<file path="src/rtl/i2c_master_read_word_if.sv">
// Bus/handshake bundle for the I2C word-read engine.
// The master modport is the engine side; the slave modport is the controller/bus side.
interface i2c_master_read_word_if #(parameter int DATA_WIDTH = 8);
   logic                  go;
   logic                  nack;
   logic                  busy;
   logic                  finish;
   logic [DATA_WIDTH-1:0] data;
   logic                  error;
   logic [1:0]            error_code;
   logic                  scl;
   logic                  scl_in;
   logic                  sda;
   logic                  sda_oe;

   modport master (input go, nack, scl_in, sda,
                   output busy, finish, data, error, error_code, scl, sda_oe);
   modport slave  (output go, nack, scl_in, sda,
                   input busy, finish, data, error, error_code, scl, sda_oe);
endinterface

</file>
<file path="src/rtl/i2c_master_read_word.sv">
// I2C receive engine: clocks in DATA_WIDTH bits MSB-first with majority sampling and
// clock-stretch timeout, then drives the ACK/NACK slot.
module i2c_master_read_word #(
   parameter int DATA_WIDTH      = 8,
   parameter int HALF_PERIOD     = 4,
   parameter int STRETCH_TIMEOUT = 1023
) (
   input  logic                          clock,
   input  logic                          reset,
   i2c_master_read_word_if.master        bus
);
   localparam int BW = $clog2(DATA_WIDTH + 1);
   localparam int CW = $clog2(HALF_PERIOD);
   localparam int OW = $clog2(HALF_PERIOD + 1);
   localparam int WW = $clog2(STRETCH_TIMEOUT + 1);
   localparam logic [BW-1:0] LAST_BIT = BW'(DATA_WIDTH);
   localparam logic [CW-1:0] HP_LAST  = CW'(HALF_PERIOD - 1);
   localparam logic [OW-1:0] HP_ONES  = OW'(HALF_PERIOD);
   localparam logic [OW-1:0] HI_MIN   = OW'(HALF_PERIOD - 1);
   localparam logic [OW-1:0] LO_MAX   = OW'(1);
   localparam logic [WW-1:0] TO_LAST  = WW'(STRETCH_TIMEOUT - 1);

   typedef enum logic [2:0] {IDLE, LOW, STRETCH, HIGH, DONE} state_t;

   state_t                state_q, state_d;
   logic [BW-1:0]         bit_q, bit_d;
   logic [CW-1:0]         cnt_q, cnt_d;
   logic [WW-1:0]         wait_q, wait_d;
   logic [OW-1:0]         ones_q, ones_d;
   logic [DATA_WIDTH-1:0] shreg_q, shreg_d;
   logic [DATA_WIDTH-1:0] data_q, data_d;
   logic [1:0]            code_q, code_d;
   logic                  nack_q, nack_d;
   logic                  scl_q, scl_d;
   logic                  sda_oe_q, sda_oe_d;
   logic                  busy_q, busy_d;
   logic                  finish_q, finish_d;
   logic [OW-1:0]         ones_now;
   logic                  bit_now;

   always_comb begin
      state_d  = state_q;
      bit_d    = bit_q;
      cnt_d    = cnt_q;
      wait_d   = wait_q;
      ones_d   = ones_q;
      shreg_d  = shreg_q;
      data_d   = data_q;
      code_d   = code_q;
      nack_d   = nack_q;
      ones_now = ones_q;
      bit_now  = 1'b0;
      case (state_q)
         IDLE: if (bus.go) begin
            nack_d  = bus.nack;
            code_d  = 2'b00;
            bit_d   = '0;
            cnt_d   = '0;
            state_d = LOW;
         end
         LOW: begin
            cnt_d = cnt_q + 1'b1;
            if (cnt_q == HP_LAST) begin
               cnt_d   = '0;
               wait_d  = '0;
               state_d = STRETCH;
            end
         end
         STRETCH: begin
            wait_d = wait_q + 1'b1;
            if (bus.scl_in) begin
               ones_d  = '0;
               cnt_d   = '0;
               state_d = HIGH;
            end else if (wait_q == TO_LAST) begin
               code_d[1] = 1'b1;
               data_d    = '0;
               state_d   = DONE;
            end
         end
         HIGH: begin
            ones_now = (bus.sda && ones_q != HP_ONES) ? ones_q + 1'b1 : ones_q;
            ones_d   = ones_now;
            cnt_d    = cnt_q + 1'b1;
            if (cnt_q == HP_LAST) begin
               cnt_d = '0;
               if (bit_q == LAST_BIT) begin
                  data_d  = shreg_q;
                  state_d = DONE;
               end else begin
                  // Anything between the two majority thresholds reads as 0 and flags the word.
                  bit_now = (ones_now >= HI_MIN);
                  if (!bit_now && ones_now > LO_MAX) code_d[0] = 1'b1;
                  shreg_d = (shreg_q << 1) | DATA_WIDTH'(bit_now);
                  bit_d   = bit_q + 1'b1;
                  state_d = LOW;
               end
            end
         end
         DONE:    state_d = IDLE;
         default: state_d = IDLE;
      endcase
      // Outputs follow the next state so they line up with the state they describe.
      scl_d    = (state_d != LOW);
      sda_oe_d = (state_d == LOW || state_d == STRETCH || state_d == HIGH) &&
                 (bit_d == LAST_BIT) && !nack_d;
      busy_d   = (state_d != IDLE);
      finish_d = (state_d == DONE);
   end

   always_ff @(posedge clock) begin
      if (reset) begin
         state_q  <= IDLE;
         bit_q    <= '0;
         cnt_q    <= '0;
         wait_q   <= '0;
         ones_q   <= '0;
         shreg_q  <= '0;
         data_q   <= '0;
         code_q   <= 2'b00;
         nack_q   <= 1'b0;
         scl_q    <= 1'b1;
         sda_oe_q <= 1'b0;
         busy_q   <= 1'b0;
         finish_q <= 1'b0;
      end else begin
         state_q  <= state_d;
         bit_q    <= bit_d;
         cnt_q    <= cnt_d;
         wait_q   <= wait_d;
         ones_q   <= ones_d;
         shreg_q  <= shreg_d;
         data_q   <= data_d;
         code_q   <= code_d;
         nack_q   <= nack_d;
         scl_q    <= scl_d;
         sda_oe_q <= sda_oe_d;
         busy_q   <= busy_d;
         finish_q <= finish_d;
      end
   end

   assign bus.scl        = scl_q;
   assign bus.sda_oe     = sda_oe_q;
   assign bus.busy       = busy_q;
   assign bus.finish     = finish_q;
   assign bus.data       = data_q;
   assign bus.error_code = code_q;
   assign bus.error      = |code_q;
endmodule

</file>
<file path="src/flat_wrapper.sv">
// flat-port wrapper written by rule: the top's interface ports become plain ports
module i2c_master_read_word_flat 
#(
   parameter int DATA_WIDTH      = 8,
   parameter int HALF_PERIOD     = 4,
   parameter int STRETCH_TIMEOUT = 1023
)
  (clock, reset, bus_go, bus_nack, bus_scl_in, bus_sda, bus_busy, bus_finish, bus_data, bus_error, bus_error_code, bus_scl, bus_sda_oe);
  i2c_master_read_word_if #(.DATA_WIDTH(DATA_WIDTH)) bus_i ();
  input  logic clock;
  input  logic reset;
  input wire logic [$bits(bus_i.go)-1:0] bus_go;
  input wire logic [$bits(bus_i.nack)-1:0] bus_nack;
  input wire logic [$bits(bus_i.scl_in)-1:0] bus_scl_in;
  input wire logic [$bits(bus_i.sda)-1:0] bus_sda;
  output wire logic [$bits(bus_i.busy)-1:0] bus_busy;
  output wire logic [$bits(bus_i.finish)-1:0] bus_finish;
  output wire logic [$bits(bus_i.data)-1:0] bus_data;
  output wire logic [$bits(bus_i.error)-1:0] bus_error;
  output wire logic [$bits(bus_i.error_code)-1:0] bus_error_code;
  output wire logic [$bits(bus_i.scl)-1:0] bus_scl;
  output wire logic [$bits(bus_i.sda_oe)-1:0] bus_sda_oe;
  assign bus_i.go = bus_go;
  assign bus_i.nack = bus_nack;
  assign bus_i.scl_in = bus_scl_in;
  assign bus_i.sda = bus_sda;
  assign bus_busy = bus_i.busy;
  assign bus_finish = bus_i.finish;
  assign bus_data = bus_i.data;
  assign bus_error = bus_i.error;
  assign bus_error_code = bus_i.error_code;
  assign bus_scl = bus_i.scl;
  assign bus_sda_oe = bus_i.sda_oe;
  i2c_master_read_word #(.DATA_WIDTH(DATA_WIDTH), .HALF_PERIOD(HALF_PERIOD), .STRETCH_TIMEOUT(STRETCH_TIMEOUT)) u_core (.clock(clock), .reset(reset), .bus(bus_i));
endmodule
</file>
<file path="config.mk">
export PLATFORM = asap7
export DESIGN_NAME = i2c_master_read_word_flat
export DESIGN_NICKNAME = d
export VERILOG_FILES = /design/src/rtl/i2c_master_read_word_if.sv /design/src/rtl/i2c_master_read_word.sv /design/src/flat_wrapper.sv
export SDC_FILE = /design/constraint.sdc
export NUM_CORES = 1
export LEC_CHECK = 0
export ABC_AREA = 1
export ABC_CLOCK_PERIOD_IN_PS = 260
export BUFFER_PORTS_ARGS = -buffer_cell BUFx2_ASAP7_75t_R
export CORE_MARGIN = 1
export CORE_UTILIZATION = 30
export CORNER = TC
export DETAILED_ROUTE_END_ITERATION = 8
export SYNTH_ARGS = -nofsm -noshare
export SYNTH_HDL_FRONTEND = slang
export SYNTH_SLANG_ARGS = --single-unit
</file>
<file path="constraint.sdc">
# times in ps, capacitances in fF
create_clock -name clock -period 260 [get_ports clock]
set_input_delay 52 -clock clock [delete_from_list [all_inputs] [get_ports clock]]
set_output_delay 52 -clock clock [all_outputs]
set_load 2 [all_outputs]
</file>
<file path="asap7_excerpts/config.mk">
# From asap7/config.mk (excerpt)
# The design's config.mk overrides what is set with ?=.
export DONT_USE_CELLS          = *x1p*_ASAP7* *xp*_ASAP7*
export DONT_USE_CELLS          += SDF* ICG*
export IO_PLACER_H             ?= M4
export IO_PLACER_V             ?= M5
export PLACE_DENSITY ?= 0.60
export MIN_ROUTING_LAYER       ?= M2
export MIN_CLK_ROUTING_LAYER   ?= M4
export MAX_ROUTING_LAYER       ?= M7
</file>
<file path="asap7_excerpts/tech.lef">
# From asap7/lef/asap7_tech_1x_201209.lef (excerpt)
LAYER M2
  TYPE ROUTING ;
  DIRECTION HORIZONTAL ;
  WIDTH 0.018 ;
  PITCH 0.045 0.036 ;
END M2
LAYER M3
  TYPE ROUTING ;
  DIRECTION VERTICAL ;
  PITCH 0.036 ;
  WIDTH 0.018 ;
END M3
LAYER M4
  TYPE ROUTING ;
  DIRECTION HORIZONTAL ;
  PITCH 0.048 ;
  WIDTH 0.024 ;
END M4
LAYER M5
  TYPE ROUTING ;
  DIRECTION VERTICAL ;
  PITCH 0.048 ;
  WIDTH 0.024 ;
END M5
LAYER M6
  TYPE ROUTING ;
  DIRECTION HORIZONTAL ;
  PITCH 0.064 ;
  WIDTH 0.032 ;
END M6
LAYER M7
  TYPE ROUTING ;
  DIRECTION VERTICAL ;
  PITCH 0.064 ;
  WIDTH 0.032 ;
  TYPE ROUTING ;
  DIRECTION VERTICAL ;
END M7
# From asap7/lef/asap7sc7p5t_28_R_1x_220121a.lef (excerpt)
SITE asap7sc7p5t
  CLASS CORE ;
  SIZE 0.054 BY 0.270 ;
END asap7sc7p5t
</file>
<file path="asap7_excerpts/setRC.tcl">
# From asap7/setRC.tcl (excerpt)
# kohm/um and fF/um, for estimates until the routed wires are extracted.
set_layer_rc -layer M2 -resistance 4.62311E-02 -capacitance 1.84542E-01
set_layer_rc -layer M3 -resistance 3.63251E-02 -capacitance 1.53955E-01
set_layer_rc -layer M4 -resistance 2.03083E-02 -capacitance 1.89434E-01
set_layer_rc -layer M5 -resistance 1.93005E-02 -capacitance 1.71593E-01
set_layer_rc -layer M6 -resistance 1.18619E-02 -capacitance 1.76146E-01
set_layer_rc -layer M7 -resistance 1.25311E-02 -capacitance 1.47030E-01
set_wire_rc -signal -resistance 3.23151E-02 -capacitance 1.73323E-01
set_wire_rc -clock -resistance 5.13971E-02 -capacitance 1.44549E-01
</file>
<file path="asap7_excerpts/cells.lib">
/* An excerpt, not the whole library; the values are those that the flow read. It holds, for a
   selection of cell families, the type with the most instances after synthesis (run 1). It also
   covers part of the worst setup path after synthesis (run 1). Some of that path's arcs have their
   delay table, in full. Units and nominal conditions, the same in each file, are given once.
   Everything else is left out. */
/* asap7/lib/NLDM/asap7sc7p5t_INVBUF_RVT_TT_nldm_220122.lib.gz */
library (asap7sc7p5t_INVBUF_RVT_TT_nldm_211120) {
  delay_model : table_lookup;
  capacitive_load_unit (1,ff);
  leakage_power_unit : "1pW";
  time_unit : "1ps";
  voltage_unit : "1V";
  nom_temperature : 25;
  nom_voltage : 0.7;
  operating_conditions (PVT_0P7V_25C) {
    process : 1;
    temperature : 25;
    voltage : 0.7;
  }
  lu_table_template (delay_template_7x7_x1) {
    variable_1 : input_net_transition;
    variable_2 : total_output_net_capacitance;
  }
  cell (BUFx6f_ASAP7_75t_R) {
    area : 0.1458;
    pin (Y) {
      direction : output;
      function : "A";
      timing () {
        related_pin : "A";
        timing_sense : positive_unate;
        timing_type : combinational;
        cell_rise (delay_template_7x7_x1) {
          index_1 ("5, 10, 20, 40, 80, 160, 320");
          index_2 ("2.88, 5.76, 11.52, 23.04, 46.08, 92.16, 184.32");
          values ( \
            "14.6889, 17.1104, 21.3629, 29.3102, 44.8283, 75.684, 137.297", \
            "16.4199, 18.8364, 23.095, 31.0416, 46.5694, 77.4367, 139.047", \
            "19.7255, 22.1322, 26.3731, 34.3126, 49.7557, 80.5637, 142.182", \
            "24.7103, 27.1907, 31.4782, 39.4574, 54.9336, 85.8037, 147.427", \
            "31.5073, 34.1041, 38.4662, 46.4557, 61.9693, 92.7839, 154.335", \
            "40.4254, 43.3018, 47.886, 55.9021, 71.342, 102.21, 164.215", \
            "51.7087, 55.0676, 60.1395, 68.4044, 83.7605, 114.497, 176.085" \
          );
        }
      }
    }
    pin (A) {
      direction : input;
      capacitance : 1.20287;
    }
  }
  cell (INVx1_ASAP7_75t_R) {
    area : 0.04374;
    leakage_power () {
      value : 51.1588;
    }
    pin (Y) {
      direction : output;
      function : "!A";
    }
    pin (A) {
      direction : input;
      capacitance : 0.619928;
    }
  }
  cell (INVx4_ASAP7_75t_R) {
    area : 0.08748;
    pin (Y) {
      direction : output;
      function : "!A";
      timing () {
        related_pin : "A";
        timing_sense : negative_unate;
        timing_type : combinational;
        cell_fall (delay_template_7x7_x1) {
          index_1 ("5, 10, 20, 40, 80, 160, 320");
          index_2 ("2.88, 5.76, 11.52, 23.04, 46.08, 92.16, 184.32");
          values ( \
            "5.77387, 8.1719, 12.8876, 22.3056, 41.0858, 78.6737, 153.832", \
            "7.3937, 9.92727, 14.6436, 24.0479, 42.7903, 80.4096, 155.504", \
            "9.68742, 13.0611, 18.2537, 27.7135, 46.4989, 84.037, 159.265", \
            "12.6876, 17.405, 24.3913, 34.9901, 53.5655, 91.2315, 166.59", \
            "16.5167, 23.0462, 32.7445, 46.9008, 68.0923, 105.41, 180.271", \
            "21.3209, 30.2569, 43.6063, 62.9161, 92.1205, 134.655, 209.699", \
            "26.8802, 39.1896, 57.7266, 84.6504, 124.323, 182.389, 268.219" \
          );
        }
      }
    }
    pin (A) {
      direction : input;
      capacitance : 2.33645;
    }
  }
}
/* asap7/lib/NLDM/asap7sc7p5t_SEQ_RVT_TT_nldm_220123.lib */
library (asap7sc7p5t_SEQ_RVT_TT_nldm_220123) {
  cell (DFFHQNx1_ASAP7_75t_R) {
    area : 0.2916;
    leakage_power () {
      value : 229.737;
    }
    pin (QN) {
      direction : output;
      function : "IQN";
    }
    pin (CLK) {
      direction : input;
      capacitance : 0.474736;
    }
    pin (D) {
      direction : input;
      capacitance : 0.558822;
    }
    ff (IQN,IQNN) {
      clocked_on : "CLK";
      next_state : "!D";
    }
  }
}
/* asap7/lib/NLDM/asap7sc7p5t_SIMPLE_RVT_TT_nldm_211120.lib.gz */
library (asap7sc7p5t_SIMPLE_RVT_TT_nldm_211120) {
  lu_table_template (delay_template_7x7_x1) {
    variable_1 : input_net_transition;
    variable_2 : total_output_net_capacitance;
  }
  cell (NAND2x1_ASAP7_75t_R) {
    area : 0.08748;
    pin (Y) {
      direction : output;
      function : "(!A) + (!B)";
      timing () {
        related_pin : "B";
        timing_sense : negative_unate;
        timing_type : combinational;
        cell_fall (delay_template_7x7_x1) {
          index_1 ("5, 10, 20, 40, 80, 160, 320");
          index_2 ("0.72, 1.44, 2.88, 5.76, 11.52, 23.04, 46.08");
          values ( \
            "6.5223, 8.65977, 12.8212, 21.0656, 37.5115, 70.413, 136.198", \
            "8.14373, 10.2745, 14.4145, 22.6994, 39.1016, 72.107, 137.834", \
            "10.2158, 13.1088, 17.7457, 25.9856, 42.3784, 75.3163, 141.036", \
            "12.9037, 16.8992, 23.1671, 32.7547, 49.335, 82.1571, 147.899", \
            "15.9811, 21.3879, 30.0204, 43.0511, 62.8081, 95.4389, 161.352", \
            "19.2702, 26.6206, 38.4652, 56.308, 82.4591, 122.475, 188.335", \
            "21.6028, 31.7518, 47.6553, 72.2157, 108.6, 161.703, 241.635" \
          );
        }
      }
    }
    pin (A) {
      direction : input;
      capacitance : 0.990183;
    }
    pin (B) {
      direction : input;
      capacitance : 0.990331;
    }
  }
  cell (NOR2x1_ASAP7_75t_R) {
    area : 0.08748;
    leakage_power () {
      value : 82.0628;
    }
    pin (Y) {
      direction : output;
      function : "(!A * !B)";
    }
    pin (A) {
      direction : input;
      capacitance : 1.00136;
    }
    pin (B) {
      direction : input;
      capacitance : 1.01718;
    }
  }
}
</file>
# Use of the excerpt's cells after synthesis (run 1)
[synth_cells_by_type]
columns = ["lib_cell", "n", "total_area_um2"]
rows = [
  ["DFFHQNx1", 44, 12.830],
  ["NOR2x1", 43, 3.762],
  ["INVx1", 38, 1.662],
  ["NAND2x1", 34, 2.974],
  ["BUFx6f", 2, 0.292],
  ["INVx4", 1, 0.087],
  ["types not in the excerpt (28)", 131, 15.630],
  ["total", 293, 37.237],
]

# Cell delays on the worst setup path before layout (run 1)
# No wires, ideal clock.
[synth_launch]
path_type = "reg2reg"
launch_clock_arrival_ps = 0.0
[synth_path_arcs]
columns = ["lib_cell", "pins", "edge_in_out", "input_transition_ps", "fanout", "output_load_fF", "arc_delay_ps"]
rows = [
  ["DFFHQNx1", "CLK -> QN", "rise -> rise", 0.0, 1, 2.34, 55.0],
  ["BUFx12f", "A -> Y", "rise -> rise", 32.6, 7, 10.18, 25.3],
  ["NAND2x2", "B -> Y", "rise -> fall", 13.6, 3, 3.14, 11.9],
  ["NOR2x2", "B -> Y", "fall -> rise", 14.5, 10, 10.38, 29.1],
  ["INVx4", "A -> Y", "rise -> fall", 49.9, 6, 4.65, 16.8],
  ["AOI21x1", "B -> Y", "fall -> rise", 18.8, 1, 1.20, 16.5],
  ["BUFx6f", "A -> Y", "rise -> rise", 19.7, 10, 11.95, 26.6],
  ["NOR2x2", "A -> Y", "rise -> fall", 21.8, 3, 2.96, 17.1],
  ["NAND2x1", "B -> Y", "fall -> rise", 18.7, 2, 1.54, 16.7],
  ["NAND2x1", "B -> Y", "rise -> fall", 23.9, 1, 1.31, 13.3],
  ["NOR3x1", "A -> Y", "fall -> rise", 15.4, 1, 0.56, 11.1],
]
[synth_capture]
arrival_time_ps = 239.3
required_ps = 239.2
setup_slack_ps = -0.1

==> results.yml, run 1 <==
clock_network:
  htreeDepth: 2
  insertion_delay_ps: 57
  clk_pin_slew_ps: 25
  clockRootBuffer: "BUFx4"
  cts.sinks: 44
  cts_tree: "done"
  numCtsBuffers: 5
  max-clock-path-buffers: 2
layout:
  layout_common_cells: "DFFHQNx1 (44), NOR2x1 (43), INVx1 (37)"
  area_growth_pct: 17.8
  final_core_util_pct: 36.7
  drive_gt1_share_pct: 26.3
  nets: 347
  mostFrequentLayoutCell: "DFFHQNx1"
  diodes: 0
synth:
  syn_inst: 293
  syn_area_per_cell_um2: 0.127
  ys_warn_count: 1
  syn_nets: 299
  async_flop_share_pct: 0
  synth.top_cell.area_share_pct: 34.5
  synth.distinct_cells: 34
  ys_ff_latch: 44
  yosys-top-cells-area: "DFFHQNx1 (34%), NOR2x1 (10%), NAND2x1 (8.0%), AOI21x1 (7.5%), NAND3x1 (6.5%)"
  netlist_area_um2: 37.2
  yosysTopAreaCell: "DFFHQNx1"
  synth_seq_area_share_pct: 34.5
  synth_ff_type: "DFFHQNx1"
timing:
  rsz0062_at_grt: "true"
  finClkSkew_ps: 3.00
  hold_viol_final: 0
  min_period_ps: 256
  hold-worst-slack_ps: 35.1
  setup-tns-final_ps: 0
  finalMaxSlewViolations: 0
  period_share_pct: 98.5
  max_freq_ghz: 3.90
  fin_ws_ps: 3.81
  setup_viol: 0
  slew_headroom_pct: 68.2
  worst_pin_slew_ps: 102
route:
  vias: 2389
  first_pass_iters: 3
  drt_iter0_markers: 28
  ant_nets: 0
  wl_per_cell_um: 1.40
  via_per_inst: 5.66
  route.detailed.drc: 0
  routed_wl_um: 591
floorplanning:
  die_w_um: 13.1
  die-height_um: 13.1
  core_um2: 120
  row_count: 40
  ios: 21
  initial_core_util_pct: 31.1
  die_area_um2: 173
worst_setup_path:
  cp-end-kind: "register"
  cp_max_fo: 8
  worstPathRequired_ps: 311
  rrSetupSlack_ps: 4
  worstReg2RegStart: "u_core.state_q[0]"
  startpoint: "u_core.state_q[0]"
  reg2regPathDepth: 8
  reg2reg_to: "u_core.bus.data[2]"
  worstSetupStartpointType: "register"
  worst-setup-path-type: "reg -> reg"
  cp-endpoint: "u_core.bus.data[2]"
  worst_ep_arrival_time_ps: 307
global_routing:
  grt_overflow: 0
  track_usage_pct: 4.31
  grt_pass1_vias: 2271
  grt_max_degree: 29
  grt_pass1_wl_um: 1000
flow_run:
  drv_cap: 0
place:
  dp_slack_ps: 3.91
  hpwl_um: 464
  place.gp.congestion: 0.532
  io_buffers: 20
power_and_ir_drop:
  power_frac_seq_pct: 54.2
  ir_worst_vdd_v: 0.00372
  leakage_uw: 0.0412
  combPwrFrac_pct: 9.1
  intPower_uw: 290
  totalPowerFinal_uw: 377
  cellPowerDensity_nw_per_um2: 8600
  switchingPower_uw: 87.4
  switching_share_pct: 23.2
  p_clk_share_pct: 36.7
run_status:
  status: "finished, final reports clean"
worst_hold_path:
  hp-class: "in -> reg"
[worst min-delay path by stage]
stage | to | start | slack (ps) | cells past startpoint
after floorplan | u_core.shreg_q[7] | u_core.shreg_q[7] | 53 | 1
after global placement | u_core.shreg_q[7] | u_core.shreg_q[7] | 55 | 1
after detailed placement | u_core.shreg_q[7] | u_core.shreg_q[7] | 55 | 1
after CTS | u_core.nack_q | bus_nack | 35 | 4
after global routing | u_core.nack_q | bus_nack | 35 | 4
final | u_core.nack_q | bus_nack | 35 | 4
[worst max-delay path, cell delays in order, from the launching register on]
cell,delay [ps]
DFFHQNx1,68
BUFx3,32
NOR3x2,21
NAND2x2,22
AND4x2,42
BUFx6f,26
INVx8,12
OAI21x1,14
AOI21x1,11
[cells by family (layout without fill, tap and decap cells)]
group / count (synthesis) / count (layout) / synth area share (%)
buffers and inverters: 55 / 104 / 9.59
xor gates and xnor gates: 3 / 3 / 1.29
DFF: 44 / 44 / 34.5
and+or+nand+nor: 123 / 123 / 33.9
AOI/OAI and AO/OA: 68 / 68 / 20.8
[stage by stage]
stage / instances / cell area (µm²)
2_1_floorplan: 293 / 37.2
3_3_place_gp: 407 / 42.1
3_5_place_dp: 407 / 42.1
4_1_cts: 415 / 43.2
5_1_grt: 422 / 43.9
6_report: 422 / 43.9
[power by group through the flow]
stage / clock network [µW] / logic [µW] / registers [µW]
after floorplan: 0 / 27.7 / 212
after global placement: 0 / 33.9 / 213
after detailed placement: 0 / 34.0 / 213
after CTS: 141 / 34.1 / 204
after global routing: 146 / 36.2 / 204
final: 138 / 34.3 / 204
[final cells by class]
class / count / area [µm²]
fill: 590 / 75.7
multi-input combinational: 194 / 20.9
sequential: 44 / 12.8
timing repair buffer: 53 / 4.64
tap: 80 / 2.33
inverter: 43 / 2.14
clock buffer: 8 / 1.04
[cell usage after synthesis (5+ instances only)]
library cell,count
DFFHQNx1,44
NOR2x1,43
INVx1,38
NAND2x1,34
AOI21x1,24
AO21x1,16
OAI21x1,16
NAND3x1,15
AND3x1,9
AND2x2,7
BUFx2,5
[sequential cells by signal, indices dropped and copies added (netlist names)]
| signal | flops |
|---|---|
| u_core.bus.sda_oe | 1 |
| u_core.state_q | 3 |
| u_core.bit_q | 4 |
| u_core.bus.busy | 1 |
| u_core.bus.data | 8 |
| u_core.shreg_q | 8 |
| u_core.bus.error_code | 2 |
| u_core.cnt_q | 2 |
| u_core.wait_q | 10 |
| u_core.bus.scl | 1 |
| u_core.ones_q | 3 |
| u_core.nack_q | 1 |
[repair_timing]
item | 4_1_cts | 5_1_grt
gates cloned | 0 | 0
gates resized for setup | 1 | 1
setup endpoints to repair | 1 | 17
setup buffers | 0 | 7
pin swaps | 2 | 6
hold buffers | 0 | 0
[layer usage]
metal  part of all wire (%)  routed length, µm  global-route usage, %
M6                        0                  0                      0
M5                      1.7                 10                  0.955
M4                      4.9                 29                   1.38
M3                       48                282                   8.50
M2                       45                268                   10.1
M7                        0                  0                      0
Note: power is estimated with default switching activity, not from simulation.
==> run 2: changes to the inputs <==
RECOVER_POWER = 100   (was default)
==> run 2 against run 1 <==
Net effect: total power about the same; largest power group unchanged; final area down 0.20%; first-iteration DRC count unchanged; cell count unchanged; sequential cell count unchanged; die area unchanged; worst setup slack better by 0.12 ps; critical endpoint unchanged.
==> results.yml, run 2 (same netlist as run 1, synthesis figures left out) <==
timing:
  hold-worst-slack_ps: 35.1
  period_share_pct: 98.5
  finClkSkew_ps: 3.00
  finalMaxSlewViolations: 0
  hold_viol_final: 0
  max_freq_ghz: 3.91
  rsz0062_at_grt: "true"
  worst_pin_slew_ps: 102
  fin_ws_ps: 3.93
  slew_headroom_pct: 68.2
  min_period_ps: 256
  setup_viol: 0
route:
  routed_wl_um: 591
  wl_m2_um: 269
  wl_per_cell_um: 1.40
  ant_nets: 0
  via_per_inst: 5.65
  wl_m3_um: 282
  route.detailed.drc: 0
  first_pass_iters: 3
  vias: 2384
  drt_iter0_markers: 28
  m4_length_um: 29
floorplanning:
  initial_core_util_pct: 31.1
  core_um2: 120
  die_w_um: 13.1
  ios: 21
  die_area_um2: 173
  row_count: 40
  die-height_um: 13.1
worst_setup_path:
  cp_max_fo: 8
  cp-end-kind: "register"
  worst_ep_arrival_time_ps: 307
  worstSetupStartpointType: "register"
  reg2reg_to: "u_core.bus.data[2]"
  reg2regPathDepth: 8
  worst-setup-path-type: "reg -> reg"
  startpoint: "u_core.state_q[0]"
  rrSetupSlack_ps: 4
  worstReg2RegStart: "u_core.state_q[0]"
  worstPathRequired_ps: 311
global_routing:
  grt_pass1_vias: 2271
  track_usage_pct: 4.31
  grt_max_degree: 29
  grt_pass1_wl_um: 1000
  grt_overflow: 0
layout:
  nets: 347
  mostFrequentLayoutCell: "DFFHQNx1"
  fin_area_um2: 43.8
  diodes: 0
  final_core_util_pct: 36.6
  drive_gt1_share_pct: 26.3
  layout_common_cells: "DFFHQNx1 (44), NOR2x1 (43), INVx1 (37)"
  regMostFlops: "u_core.wait_q"
  area_growth_pct: 17.6
  largest_reg_flops: 10
clock_network:
  htreeDepth: 2
  insertion_delay_ps: 57
  hold_buffers: 0
  max-clock-path-buffers: 2
  clk_pin_slew_ps: 25
  cts.sinks: 44
  cts_tree: "done"
  numCtsBuffers: 5
  clockRootBuffer: "BUFx4"
place:
  hpwl_um: 464
  dp_slack_ps: 3.91
  place.gp.congestion: 0.532
  place_area_um2: 42.1
  io_buffers: 20
worst_hold_path:
  min_to: "u_core.nack_q"
  whs_path_depth: 4
  hp-start: "bus_nack"
  hp-class: "in -> reg"
run_status:
  status: "finished, final reports clean"
power_and_ir_drop:
  leakage_uw: 0.0408
  cellPowerDensity_nw_per_um2: 8610
  ir_worst_vdd_v: 0.00372
  totalPowerFinal_uw: 377
flow_run:
  drv_cap: 0
-- run 2: how the worst max path moves through the flow --
stage,slack (ps),to
final,4,u_core.bus.data[2]
after global routing,-4,u_core.bus.data[3]
after CTS,0.5,u_core.bus.data[2]
after detailed placement,4,u_core.bus.data[7]
after global placement,5,u_core.bus.data[6]
after floorplan,1,u_core.bus.data[0]
-- run 2: final cells by class --
cell class	instances	area (µm²)
Multi-Input combinational cell	194	20.9
Tap cell	80	2.33
Clock buffer	8	1.04
Timing Repair Buffer	53	4.55
Inverter	43	2.14
Sequential cell	44	12.8
Fill cell	592	75.8
-- run 2: metrics by stage --
step / setup TNS [ps] / std cells
2_1_floorplan: 0 / 293
3_3_place_gp: 0 / 407
3_5_place_dp: 0 / 407
4_1_cts: 0 / 415
5_1_grt: -22.5 / 422
6_report: 0 / 422
-- run 2: report_power, final --
group	leakage, µW	switching [µW]	internal (µW)	total (µW)
Sequential	0.00966	2.12	202	204
Clock	0.00135	64.5	74.0	138
Combinational	0.0298	20.8	13.3	34.1
Total	0.0408	87.4	290	377
-- run 2: what timing repair did --
action / in CTS / in global routing
pin swaps: 2 / 6
cloned: 0 / 0
gates resized for setup: 1 / 1
setup buffers: 0 / 7
setup endpoints to repair: 1 / 17
-- run 2: worst max-delay path, cell delays in order (launching register included) --
cell	delay, ps
DFFHQNx1	68
BUFx3	32
NOR3x2	21
NAND2x2	22
AND4x2	42
BUFx6f	26
INVx8	12
OAI21x1	14
AOI21x1	11
-- run 2: routing by layer --
layer	vias to the layer above	part of all wire [%]	track usage (%)
M1	1036	-	-
M2	1271	46	10.1
M3	63	48	8.50
M4	14	4.9	1.38
M5	0	1.7	0.955
M6	0	0	0
M7	-	0	0
==> run 3: changes to the inputs <==
ABC_CLOCK_PERIOD_IN_PS = 320   (was 260)
clock period = 320 ps   (was 260 ps; I/O delays follow)
==> run 3 against run 2 <==
Net effect: worst setup slack improved by 15 ps; critical endpoint unchanged; wire length fell by 0.34%; sequential share of layout area rose by 1.7 points; largest cell class unchanged; final area fell by 5.6%; sequential power fell by 18%.
==> results.yml, run 3 (same netlist as run 1, synthesis figures left out) <==
timing:
  worst_pin_slew_ps: 94.7
  slew_headroom_pct: 70.4
  finClkSkew_ps: 3.50
  rsz0062_at_grt: "false"
  min_period_ps: 301
  setup-tns-final_ps: 0
  setup_viol: 0
  finalMaxSlewViolations: 0
  max_freq_ghz: 3.33
  hold_viol_final: 0
  fin_ws_ps: 19.4
  period_share_pct: 93.9
clock_network:
  clk_pin_slew_ps: 25
  cts_tree: "done"
  clockRootBuffer: "BUFx4"
  cts.sinks: 44
  cts_resized: 0
  numCtsBuffers: 5
  htreeDepth: 2
  insertion_delay_ps: 57
  max-clock-path-buffers: 2
  cts_setup_buffers: 0
  hold_buffers: 0
power_and_ir_drop:
  switching_share_pct: 24.0
  cellPowerDensity_nw_per_um2: 6940
  power_frac_seq_pct: 58.1
  p_clk_share_pct: 33.3
  intPower_uw: 218
  combPwrFrac_pct: 8.6
  leakage_uw: 0.0353
  switchingPower_uw: 68.8
  ir_worst_vdd_v: 0.00357
layout:
  regMostFlops: "u_core.wait_q"
  register_area_um2: 12.8
  diodes: 0
  drive_gt1_share_pct: 20.4
  layout_common_cells: "DFFHQNx1 (44), NOR2x1 (43), INVx1 (38)"
  largest_reg_flops: 10
  mostFrequentLayoutCell: "DFFHQNx1"
  fin_area_um2: 41.3
  area_growth_pct: 11.0
  fillers: 590
  multi_input_area_um2: 20.8
  nets: 325
floorplanning:
  core_um2: 120
  initial_core_util_pct: 31.1
  die-height_um: 13.1
  ios: 21
  row_count: 40
  die_w_um: 13.1
  die_area_um2: 173
route:
  via_per_inst: 5.92
  vias: 2363
  wl_per_cell_um: 1.48
  drt_iter0_markers: 61
  route.detailed.drc: 0
  routed_wl_um: 589
  ant_nets: 0
  first_pass_iters: 4
worst_setup_path:
  crit_buf_inv: 1
  startpoint: "u_core.state_q[0]"
  slowest_delay_ps: 85
  cp_top_family: "simple AND/OR/NAND/NOR gates"
  cpMostUsedCell: "NAND2x2"
  slowest_stage: "DFFHQNx1"
  reg2reg_to: "u_core.bus.data[2]"
  cp_max_fo: 9
  worstPathCellList: "NAND2x2, NOR2x2, NAND2x2, AND4x2, INVx8, OAI21x1, AOI21x1"
  reg2regPathDepth: 7
  cp-end-kind: "register"
  worstPathRequired_ps: 371
  worstSetupStartpointType: "register"
  worst-setup-path-type: "reg -> reg"
  worstReg2RegStart: "u_core.state_q[0]"
  rrSetupSlack_ps: 19
  worst_ep_arrival_time_ps: 351
worst_hold_path:
  hp-class: "in -> reg"
  whs_path_depth: 2
  hp-start: "reset"
  min_to: "u_core.ones_q[0]"
place:
  dp_slack_ps: 24.5
  place_area_um2: 40.6
  place.gp.congestion: 0.510
  hpwl_um: 458
  io_buffers: 20
global_routing:
  grt_pass1_wl_um: 1020
  grt_max_degree: 23
  grt_overflow: 0
  track_usage_pct: 4.35
  grt_pass1_vias: 2354
flow_run:
  drv_cap: 0
run_status:
  status: "finished, final reports clean"
## run 3: cell types whose count changed in the layout (fill, tap and decap cells not counted)
cell	change
BUFx3	-16
BUFx6f	-4
BUFx10	-1
BUFx2	-1
BUFx4f	-1
INVx1	+1
INVx2	-1
NAND2x1	+1
NAND2x2	-1
## run 3: how the worst max path moves through the flow
stage                          to  slack [ps]  depth (start not counted)
5_1_grt        u_core.bus.data[2]           9                          7
3_3_place_gp   u_core.bus.data[0]          26                          6
4_1_cts        u_core.bus.data[0]          19                          6
2_1_floorplan   u_core.bus.sda_oe          60                         10
6_report       u_core.bus.data[2]          19                          7
3_5_place_dp   u_core.bus.data[0]          25                          6
## run 3: through the flow
step / cells / hold WS (ps) / total power [µW] / util [%]
finish: 399 / 32.6 / 287 / 34.6
global route: 399 / 33.4 / 296 / 34.6
CTS: 399 / 32.4 / 290 / 34.6
detailed placement: 392 / 55.2 / 199 / 34.0
global placement: 392 / 55.3 / 199 / 34.0
floorplan: 293 / 53.4 / 195 / -
## run 3: power groups by stage
| stage | sequential [µW] | clock (µW) | combinational, µW |
|---|---|---|---|
| floorplan | 173 | 0 | 22.5 |
| global placement | 174 | 0 | 24.9 |
| detailed placement | 174 | 0 | 24.9 |
| CTS | 167 | 98.0 | 25.1 |
| global route | 167 | 103 | 26.1 |
| finish | 167 | 95.4 | 24.7 |
## run 3: area by class of cell
type                       instances  share of cell area, %
sequential                        44                   31.0
clock buffer                       7                   1.90
tap                               80                   5.64
timing repair buffer              31                   5.86
multi-input combinational        194                   50.4
inverter                          43                   5.15
## run 3: routing by layer
metal / track usage (%) / vias to the layer above / wire [µm]
M1: - / 991 / -
M2: 10.3 / 1290 / 274
M6: 0 / 0 / 0
M4: 1.60 / 16 / 31
M7: 0 / - / 0
M3: 8.23 / 66 / 271
M5: 1.03 / 0 / 11
